===== config.mk =====
export PLATFORM = ihp-sg13g2
export DESIGN_NAME = mult32x32_fast_sched
export DESIGN_NICKNAME = d
export VERILOG_FILES = /design/src/rtl/mult32x32_fast_sched.sv
export SDC_FILE = /design/constraint.sdc
export NUM_CORES = 1
export LEC_CHECK = 0
export BUFFER_PORTS_ARGS = -buffer_cell sg13g2_buf_2
export CAP_MARGIN = 20
export CORE_AREA = 24 24 179 182
export DETAILED_ROUTE_END_ITERATION = 12
export DIE_AREA = 0 0 203 206
export GPL_ROUTABILITY_DRIVEN = 0
export PLACE_DENSITY = 0.75
export SLEW_MARGIN = 40
export SYNTH_ARGS = -nofsm -noshare
export SYNTH_HDL_FRONTEND = slang
export SYNTH_SLANG_ARGS = --single-unit

===== constraint.sdc =====
create_clock -name clk -period 1.6 [get_ports clk]
set_input_delay 0.16 -clock clk [delete_from_list [all_inputs] [get_ports clk]]
set_output_delay 0.16 -clock clk [all_outputs]
set_load 0.02 [all_outputs]

===== src/rtl/mult32x32_fast_sched.sv =====
// Operand scheduler for the 32x32 fast multiplier: accepts a/b pairs, launches the
// multiplier, waits out busy under a watchdog and hands back the 64-bit product.
module mult32x32_fast_sched #(
  parameter bit          BYPASS_ZERO    = 1'b1,
  parameter int unsigned TIMEOUT_CYCLES = 8
) (
  input  logic        clk,
  input  logic        reset_n,
  input  logic        in_valid,
  output logic        in_ready,
  input  logic [31:0] in_a,
  input  logic [31:0] in_b,
  output logic        start,
  output logic [31:0] a,
  output logic [31:0] b,
  output logic        a_msw_is_0,
  output logic        b_msw_is_0,
  input  logic        busy,
  input  logic [63:0] product,
  output logic        out_valid,
  input  logic        out_ready,
  output logic [63:0] out_prod,
  output logic        out_err
);

  localparam int CNT_W = $clog2(TIMEOUT_CYCLES + 1);
  localparam logic [CNT_W-1:0] CNT_MAX = '1;
  localparam logic [CNT_W-1:0] CNT_LAST = CNT_W'(TIMEOUT_CYCLES - 1);

  typedef enum logic [2:0] {
    S_IDLE,
    S_LAUNCH,
    S_WAIT_HI,
    S_WAIT_LO,
    S_RESULT
  } state_t;

  state_t           r_state;
  state_t           w_state_nxt;
  logic [CNT_W-1:0] r_cnt;
  logic [31:0]      r_a;
  logic [31:0]      r_b;
  logic             r_a_msw0;
  logic             r_b_msw0;
  logic [63:0]      r_prod;
  logic             r_err;

  logic w_accept;
  logic w_zero;
  logic w_waiting;
  logic w_done;
  logic w_timeout;

  assign in_ready  = (r_state == S_IDLE) || ((r_state == S_RESULT) && out_ready);
  assign w_accept  = in_valid && in_ready;
  assign w_zero    = BYPASS_ZERO && ((in_a == 32'd0) || (in_b == 32'd0));
  assign w_waiting = (r_state == S_WAIT_HI) || (r_state == S_WAIT_LO);
  assign w_done    = (r_state == S_WAIT_LO) && !busy;
  // A completing multiply takes priority over the watchdog firing in the same cycle.
  assign w_timeout = w_waiting && (r_cnt >= CNT_LAST) && !w_done;

  always_comb begin
    w_state_nxt = r_state;
    case (r_state)
      S_IDLE:    if (in_valid) w_state_nxt = w_zero ? S_RESULT : S_LAUNCH;
      S_LAUNCH:  w_state_nxt = S_WAIT_HI;
      S_WAIT_HI: if (busy) w_state_nxt = S_WAIT_LO;
      S_WAIT_LO: if (!busy) w_state_nxt = S_RESULT;
      S_RESULT: begin
        if (out_ready) w_state_nxt = in_valid ? (w_zero ? S_RESULT : S_LAUNCH) : S_IDLE;
      end
      default:   w_state_nxt = S_IDLE;
    endcase
    if (w_timeout) w_state_nxt = S_RESULT;
  end

  always_ff @(posedge clk or negedge reset_n) begin
    if (!reset_n) r_state <= S_IDLE;
    else          r_state <= w_state_nxt;
  end

  always_ff @(posedge clk or negedge reset_n) begin
    if (!reset_n) begin
      r_a      <= '0;
      r_b      <= '0;
      r_a_msw0 <= 1'b1;
      r_b_msw0 <= 1'b1;
      r_prod   <= '0;
      r_err    <= 1'b0;
      r_cnt    <= '0;
    end else begin
      if (w_accept) begin
        r_a      <= in_a;
        r_b      <= in_b;
        r_a_msw0 <= (in_a[31:16] == 16'd0);
        r_b_msw0 <= (in_b[31:16] == 16'd0);
        if (w_zero) begin
          r_prod <= '0;
          r_err  <= 1'b0;
        end
      end
      if (r_state == S_LAUNCH) r_cnt <= '0;
      else if (w_waiting && (r_cnt != CNT_MAX)) r_cnt <= r_cnt + 1'b1;
      if (w_done) begin
        r_prod <= product;
        r_err  <= 1'b0;
      end else if (w_timeout) begin
        r_prod <= '0;
        r_err  <= 1'b1;
      end
    end
  end

  assign start      = (r_state == S_LAUNCH);
  assign out_valid  = (r_state == S_RESULT);
  assign a          = r_a;
  assign b          = r_b;
  assign a_msw_is_0 = r_a_msw0;
  assign b_msw_is_0 = r_b_msw0;
  assign out_prod   = r_prod;
  assign out_err    = r_err;

endmodule

==> out/metrics.yaml, run 1 <==
area_growth_pct: 58.7
cts_root_buf: "buf_8"
path_class: "input pin to register"
setup_viol: 0
p_total_mw: 16.5
final-hold-violation-count: 0
drv_fanout: 1
avgSynthCellArea_sq_um: 21.2
postCtsSetupBuffers: 0
start_util_pct: 44.1
fin_skew_ns: 0.00728
diodes: 0
r2r-end: "a[14]$_DFFE_PN0P_"
grt_max_degree: 17
wl_microns: 33900
synthTopCellsByArea: "dfrbpq_1 (64%), mux2_1 (11%), o21ai_1 (6.0%), nand2_1 (4.9%), inv_1 (3.5%)"
dp.final_hpwl_microns: 22100
io_pins: 267
critPathLaunchType: "input pin"
viasPerCell: 5.66
setup.worst_path.end: "out_prod[35]$_DFFE_PN0P_"
rows: 41
timing.rr.start: "r_state[1]$_DFFE_PN0P_"
nNetsFinal: 1117
pre_cts_slack_ns: 0.0543
arrival_ns: 1.75
violations: "max-fanout violations"
drc_errors: 0
routed-wl-metal4_microns: 1440
min_period_ns: 1.52
cts_buffers: 49
worst_slack_ns: 0.0804
hold_path.class: "input pin to register"
antenna_found_initial: 0
first_pass_iters: 4
cp-end-kind: "register"
stdcell_count: 992
cts_max_level: 5
nWellTaps: 0
ys_seq_area_share_pct: 64.0
leakagePower_nw: 641
worstHoldStart: "busy"
cap_viol_max_count: 0
wl_metal2_microns: 18100
r2r_cells: 6
finalCritPeriodShare_pct: 95.0
critPathLaunch: "in_a[7]"
seqCellArea_sq_um: 6760
num_vias: 5612
place_area_sq_um: 13100
crit_required_ns: 1.84
path_clk_slew_ns: 0.02
yosysWarningCount: 1
synth_top_area_share_pct: 64.0
hold-worst-slack_ns: 0.103
final_core_util_pct: 70.0
routed_wire_length_per_instance_microns: 34.2
synth-main-ff-cell: "dfrbpq_1"
status: "finished with violations"
grt_pass1_wl_microns: 48700
stdcell_area_sq_um: 16800
overflow: 0
cp_max_fo: 7
finalSetupTns_ns: 0
worstMarginPinSlew_ns: 0.319
r2r_slack_ns: 0.18
syn_inst: 499
synth_seq_cells: 138
cts_tree: "done"
core_sq_um: 24000
die-area_sq_um: 41800
slew_viol_final: 0
yosys.area.top_type: "dfrbpq_1"
drt_iter0_drc: 428
worst_slew_margin_rel_pct: 87.3
dr_wl_metal3_microns: 14400
io_buffer_count: 266
cts_buffer_depth: 3
clock_latency_ns: 0.37
syn_area_sq_um: 10600
cts.sinks: 138
max_freq_ghz: 0.658
rsz0062_at_grt: "no"
multi_input_area_sq_um: 2990
globalRouteTotalUtil_pct: 10.8
ys_types: 26
dp_cells: 805
ir_worst_vdd_uv: 15900
drtAntennaViolNets: 0
layout-drive-gt1-share_pct: 33.5
fillers: 937
die_h_microns: 206
syn_nets: 632
powerDensity_nw_per_um2: 985
grt_pass1_vias: 5886
die_w_microns: 203
cell usage after synthesis (6+ instances only):
cell and instances:
o21ai_1 70, buf_1 7, buf_16 6, inv_1 68
dfrbpq_1 138, nand2_1 72, nor4_1 16, mux2_1 64
nor2_1 6, buf_2 7, a21oi_1 7
sequential cells by signal, summed over array words and instances, names as in the netlist:
signal and count:
b_msw_is_0 1, b 32, out_err 1, r_state 3, a_msw_is_0 1, out_prod 64
a 32, r_cnt 4
timing repair:
item,4_1_cts,5_1_grt
hold endpoints to repair,127,1
gates resized for setup,0,5
hold buffers,127,1
setup endpoints to repair,0,54
power breakdown:
part	internal [mW]	switching, mW
clock	2.98	1.25
combinational	2.15	2.60
sequential	6.93	0.609
how the worst min path moves through the flow:
stage,to,depth (start not counted),slack (ns)
after CTS,b[23]$_DFFE_PN0P_,2,0.002
after global placement,a_msw_is_0$_DFFE_PN1P_,2,0.27
after detailed placement,a_msw_is_0$_DFFE_PN1P_,2,0.29
final,r_state[0]$_DFFE_PN0P_,3,0.10
after global routing,r_state[0]$_DFFE_PN0P_,3,0.09
after floorplan,a[0]$_DFFE_PN0P_,0,0.26
critical path, stage by stage:
cell           delay, ns
dlygate4sd3_1       0.40
buf_2               0.11
nor4_1              0.21
and4_1              0.22
a22oi_1             0.11
o21ai_1             0.15
buf_8               0.13
buf_1               0.16
o21ai_1             0.10
area by class of cell:
| class | count | area share [%] |
|---|---|---|
| Clock buffer | 49 | 8.97 |
| Clock inverter | 10 | 0.325 |
| Inverter | 68 | 2.21 |
| Multi-Input combinational cell | 268 | 17.8 |
| Sequential cell | 138 | 40.3 |
| Timing Repair Buffer | 459 | 30.3 |
layout by cell type, fill, tap and decap left out, types with 7 or more instances in the layout:
cell type and n:
buf_2 270, dfrbpq_1 138, dlygate4sd3_1 128, inv_1 78, nand2_1 72, o21ai_1 70
mux2_1 64, buf_1 54, buf_8 39, buf_16 16, nor4_1 13, a21oi_1 7
logic make-up (layout without fill, tap and decap cells):
kind of cell    Yosys count  after routing  synth area share (%)
flops                   138            138                  64.0
simple gates            123            123                  9.83
xor+xnor                  1              1                 0.137
mux                      64             64                  11.0
compound gates           80             80                  6.99
buf+inv                  93            586                  8.02
per-layer routing:
| metal | part of all wire [%] | vias to the layer above | global-route usage (%) |
|---|---|---|---|
| Metal4 | 4.2 | 0 | 0.883 |
| Metal5 | 0 | - | 0 |
| Metal1 | - | 2745 | - |
| Metal2 | 53 | 2690 | 27.6 |
| Metal3 | 43 | 177 | 16.1 |
Power figures use the tool's default switching activity.
==> run 2: changes to the inputs <==
--- a/config.mk
+++ b/config.mk
@@ -5,14 +5,15 @@
 export SDC_FILE = /design/constraint.sdc
 export NUM_CORES = 1
 export LEC_CHECK = 0
+export ABC_AREA = 1
 export BUFFER_PORTS_ARGS = -buffer_cell sg13g2_buf_2
 export CAP_MARGIN = 20
-export CORE_AREA = 24 24 179 182
+export CORE_AREA = 24 24 180 183
 export DETAILED_ROUTE_END_ITERATION = 12
-export DIE_AREA = 0 0 203 206
+export DIE_AREA = 0 0 204 207
 export GPL_ROUTABILITY_DRIVEN = 0
 export PLACE_DENSITY = 0.75
-export SLEW_MARGIN = 40
+export SLEW_MARGIN = 20
 export SYNTH_ARGS = -nofsm -noshare
 export SYNTH_HDL_FRONTEND = slang
 export SYNTH_SLANG_ARGS = --single-unit
==> out/metrics.yaml, run 2 <==
status: "finished with violations"
violations: "max-fanout violations"
synthTopCellsByArea: "dfrbpq_1 (63%), nand2_1 (11%), mux2_1 (10%), nand3_1 (6.0%), nor2_1 (3.4%)"
p_total_mw: 16.3
crit_slowest_cell: "dlygate4sd3_1"
finalCritPeriodShare_pct: 89.6
largest_register_ffs: 64
ys_types: 20
layout_common_cells: "buf_2 (272), nand2_1 (170), dfrbpq_1 (138), dlygate4sd3_1 (124), nand3_1 (71)"
ir_worst_vdd_uv: 11400
place_area_sq_um: 13500
grt_use_metal2_pct: 28.7
drc_errors: 0
final-hold-violation-count: 0
grt_pass1_vias: 6287
num_vias: 6066
drv_fanout: 1
finalSetupTns_ns: 0
rows: 41
path_class: "input pin to register"
syn_inst: 564
worstMarginPinSlew_ns: 0.249
stdcell_area_sq_um: 17100
critPathLaunchType: "input pin"
stdcell_count: 1059
io_pins: 267
crit_family: "simple AND/OR/NAND/NOR gates"
max_freq_ghz: 0.698
layout-drive-gt1-share_pct: 31.2
synth_most_common_cell: "nand2_1"
area_growth_pct: 58.2
antenna_found_initial: 0
yosys.area.top_type: "dfrbpq_1"
grt_max_degree: 17
slew_viol_final: 0
ys_seq_area_share_pct: 62.7
cp_common_cell: "nand2_1"
path_buf_inv: 5
syn_nets: 697
r2r_cells: 8
leakagePower_nw: 620
synth-main-ff-cell: "dfrbpq_1"
slowest_delay_ns: 0.37
routed_wire_length_per_instance_microns: 34.1
synth_seq_cells: 138
die_h_microns: 207
cts_buffer_depth: 3
ys_top_cells_by_count: "nand2_1 (170), dfrbpq_1 (138), nand3_1 (71)"
diodes: 0
worstHoldPathCells: 2
clock_latency_ns: 0.37
worst_slew_margin_rel_pct: 90.1
drtAntennaViolNets: 0
cts_root_buf: "buf_8"
drt_iter0_drc: 411
die_w_microns: 204
dr_wl_metal3_microns: 15200
rsz0062_at_grt: "no"
wl_metal2_microns: 18800
path_clk_slew_ns: 0.03
arrival_ns: 1.68
worstSetupPathDepth: 14
grtUsagemetal3_pct: 16.7
first_pass_iters: 4
use_metal4_pct: 1.52
grt_pass1_wl_microns: 51500
io_buffer_count: 266
routed-wl-metal4_microns: 2150
core_sq_um: 24200
viasPerCell: 5.73
pre_cts_slack_ns: 0.174
cp_max_fo: 8
fin_skew_ns: 0.00697
cap_viol_max_count: 0
start_util_pct: 44.6
wl_microns: 36200
cp_cell_sequence: "dlygate4sd3_1 > buf_2 > nor2_1 > nand2_1 > nor2_1 > nand2_1 > inv_1 > nand2_1 > nand2_1 > nand2_2 > buf_8 > buf_1 > nand3_1 > nand2_1"
hold-worst-slack_ns: 0.0186
cts.sinks: 138
overflow: 0
avgSynthCellArea_sq_um: 19.1
setup_viol: 0
dp.final_hpwl_microns: 23000
syn_area_sq_um: 10800
final_core_util_pct: 70.6
powerDensity_nw_per_um2: 955
synth_top_area_share_pct: 62.7
worst_slack_ns: 0.167
gr-max-usage-layer: "Metal2"
nNetsFinal: 1184
cts_buffers: 49
hold_path.class: "input pin to register"
cp-end-kind: "register"
die-area_sq_um: 42200
crit_required_ns: 1.85
dp_cells: 874
cts_tree: "done"
min_period_ns: 1.43
final_common_cell: "buf_2"
globalRouteTotalUtil_pct: 11.3
yosysWarningCount: 1
cts_max_level: 5
nWellTaps: 0
run 2: cell types whose count changed in the layout (fill, tap and decap cells not counted), sizes merged, moves of 4 or more:
cell | previous run | this run
and2 | 5 | 0
and4 | 5 | 0
inv | 78 | 31
dlygate4sd3 | 128 | 124
nor2 | 7 | 53
nand2b | 5 | 1
buf | 380 | 390
nand3 | 4 | 71
nand2 | 72 | 172
o21ai | 70 | 6
nor4 | 16 | 0
run 2: report_power, final:
part	total, mW	switching (mW)	internal [mW]
combinational	4.51	2.52	1.99
sequential	7.48	0.595	6.88
clock	4.31	1.33	2.98
total	16.3	4.44	11.9
run 2: layout make-up:
| class | instances | area [sq um] |
|---|---|---|
| Fill cell | 1026 | 7120 |
| Multi-Input combinational cell | 376 | 3590 |
| Clock inverter | 10 | 54.4 |
| Sequential cell | 138 | 6760 |
| Inverter | 21 | 116 |
| Timing Repair Buffer | 465 | 5030 |
| Clock buffer | 49 | 1500 |
run 2: what timing repair did:
action,in CTS,in global routing
endpoints found under the setup margin,0,19
setup buffers,0,2
resized for setup,0,0
hold endpoints to repair,124,0
hold buffers,124,0
run 2: cells by family (layout without fill, tap and decap cells):
logic type             Yosys count  count (layout)  share of synthesized area, %
AND/OR/NAND/NOR                304             304                          22.0
multiplexers                    62              62                          10.4
AO/OA/AOI/OAI                   10              10                         0.892
flip-flops                     138             138                          62.7
buffers and inverters           50             545                          4.00
run 2: routing by layer:
| metal | up-vias | share of wire [%] |
|---|---|---|
| Metal5 | - | 0 |
| Metal4 | 0 | 5.9 |
| Metal3 | 222 | 42 |
| Metal2 | 2914 | 52 |
| Metal1 | 2930 | - |
run 2: path summary, 6_finish.rpt:
check / from / to / slack [ns]
worst min register to register: out_prod[43]$_DFFE_PN0P_ / out_prod[43]$_DFFE_PN0P_ / 0.29
max in group asynchronous: reset_n / a[20]$_DFFE_PN0P_ / 0.96
worst min-delay path: in_a[20] / a[20]$_DFFE_PN0P_ / 0.02
worst max register to register: r_state[0]$_DFFE_PN0P_ / a[22]$_DFFE_PN0P_ / 0.22
min in group asynchronous: reset_n / a[10]$_DFFE_PN0P_ / 0.06
worst max-delay path: in_a[18] / out_prod[46]$_DFFE_PN0P_ / 0.17
==> run 3: changes to the inputs <==
--- a/config.mk
+++ b/config.mk
@@ -12,7 +12,8 @@
 export DETAILED_ROUTE_END_ITERATION = 12
 export DIE_AREA = 0 0 204 207
 export GPL_ROUTABILITY_DRIVEN = 0
-export PLACE_DENSITY = 0.75
+export PLACE_DENSITY = 0.77
+export RECOVER_POWER = 100
 export SLEW_MARGIN = 20
 export SYNTH_ARGS = -nofsm -noshare
 export SYNTH_HDL_FRONTEND = slang
==> out/metrics.yaml, run 3 (same netlist as run 2, synthesis figures left out) <==
status: "finished with violations"
violations: "max-fanout violations"
stdcell_area_sq_um: 16800
cts_max_level: 5
rows: 41
arrival_ns: 1.70
wl_microns: 34100
drt_iter0_drc: 475
crit_slowest_cell: "dfrbpq_1"
grt_use_metal2_pct: 29.7
worst_slack_ns: 0.128
largest_register_ffs: 64
finalSetupTns_ns: 0
die_h_microns: 207
final-hold-violation-count: 0
path_class: "register to register"
drtAntennaViolNets: 0
setup_viol: 0
cts_tree: "done"
slowest_delay_ns: 0.21
path_buf_inv: 4
first_pass_iters: 4
min_period_ns: 1.47
pre_cts_slack_ns: 0.0513
intPower_mw: 11.5
power.share.clock_pct: 26.8
cts.sinks: 138
path_clk_slew_ns: 0.03
grt_max_degree: 17
die_w_microns: 204
max_freq_ghz: 0.679
rsz0062_at_grt: "no"
layout_common_cells: "buf_1 (202), nand2_1 (171), dfrbpq_1 (138), buf_2 (131), dlygate4sd3_1 (124)"
globalRouteTotalUtil_pct: 10.7
leakagePower_nw: 620
die-area_sq_um: 42200
num_vias: 6082
dp.final_hpwl_microns: 22600
ir_worst_vdd_uv: 20800
cts_buffer_depth: 3
start_util_pct: 44.6
routed_wire_length_per_instance_microns: 32.3
antenna_found_initial: 0
seq_power_share_pct: 47.1
drv_fanout: 1
place_area_sq_um: 13500
p_sw_mw: 4.25
gr-max-usage-layer: "Metal2"
cp_common_cell: "buf_1"
slew_viol_final: 0
fin_skew_ns: 0.00581
cts_buffers: 49
critPathLaunchType: "register"
pwr-share-comb_pct: 26.0
grt_pass1_wl_microns: 49300
worst_slew_margin_rel_pct: 90.6
viasPerCell: 5.76
layout-drive-gt1-share_pct: 17.9
grt_pass1_vias: 6156
io_buffer_count: 266
crit_family: "buffers and inverters"
nWellTaps: 0
area_growth_pct: 55.6
switching_share_pct: 26.9
grtUsagemetal3_pct: 14.3
worstMarginPinSlew_ns: 0.235
cp_max_fo: 7
clock_latency_ns: 0.37
cp_cell_sequence: "nor2_1 > inv_1 > a21oi_1 > nand2_1 > buf_1 > buf_1 > buf_1 > mux2_1"
hold_path.class: "input pin to register"
cap_viol_max_count: 0
cp-end-kind: "register"
core_sq_um: 24200
overflow: 0
cts_root_buf: "buf_8"
use_metal4_pct: 0.518
diodes: 0
finalCritPeriodShare_pct: 92.0
io_pins: 267
drc_errors: 0
dp_cells: 873
crit_required_ns: 1.83
nNetsFinal: 1181
p_total_mw: 15.8
powerDensity_nw_per_um2: 941
stdcell_count: 1056
final_common_cell: "buf_1"
[run 3: cell types whose count changed in the layout (fill, tap and decap cells not counted)]
cell / previous run / this run
nand2_1: 170 / 171
buf_8: 35 / 34
buf_4: 1 / 4
buf_1: 66 / 202
nand2_2: 2 / 1
a21oi_2: 1 / 0
a21oi_1: 3 / 4
buf_2: 272 / 131
[run 3: what timing repair did]
action | 4_1_cts | 5_1_grt
endpoints found under the setup margin | 0 | 26
setup buffers | 0 | 0
endpoints found under the hold margin | 124 | 0
resized for setup | 0 | 1
hold buffers | 124 | 0
[run 3: per-stage QoR]
step	utilization, %	hold slack (ns)
after global routing	69.4	0.00131
final	69.4	0.0207
after global placement	55.8	0.279
after CTS	70.7	0.00308
after floorplan	-	0.257
after detailed placement	55.9	0.281
[run 3: routing by layer]
metal	wire, microns	up-vias
Metal3	13100	236
Metal4	2160	2
Metal1	-	2929
Metal2	18800	2915
Metal5	1	-
[run 3: layout make-up]
cell class | count | area [sq um]
clock inverters | 10 | 54.4
inverters | 21 | 116
repair buffers | 462 | 4760
clock buffers | 49 | 1500
flip-flops and latches | 138 | 6760
multi-input cells | 376 | 3580
fillers | 1102 | 7400
[run 3: worst paths after layout]
path / startpoint / to / slack [ns] / cells past startpoint
worst max-delay path: r_state[0]$_DFFE_PN0P_ / b[17]$_DFFE_PN0P_ / 0.13 / 8
max in group asynchronous: reset_n / a[2]$_DFFE_PN0P_ / 0.85 / 4
worst min register to register: out_prod[51]$_DFFE_PN0P_ / out_prod[51]$_DFFE_PN0P_ / 0.29 / 2
worst max register to register: r_state[0]$_DFFE_PN0P_ / b[17]$_DFFE_PN0P_ / 0.13 / 8
worst min-delay path: in_a[11] / a[11]$_DFFE_PN0P_ / 0.02 / 3
min in group asynchronous: reset_n / out_prod[11]$_DFFE_PN0P_ / 0.27 / 2
[run 3: worst register-to-register path, stage delays in order (launching register included)]
cell and delay, ns:
dfrbpq_1 0.21, nor2_1 0.09, inv_1 0.07, a21oi_1 0.09, nand2_1 0.14, buf_1 0.20
buf_1 0.16, buf_1 0.18, mux2_1 0.19
[run 3: power groups by stage]
stage	registers (mW)	logic (mW)	clock network (mW)
3_5_place_dp	7.44	4.18	0
6_report	7.44	4.11	4.24
3_3_place_gp	7.41	4.13	0
2_1_floorplan	8.19	1.47	0
4_1_cts	7.43	4.40	4.26
5_1_grt	7.55	4.45	4.44
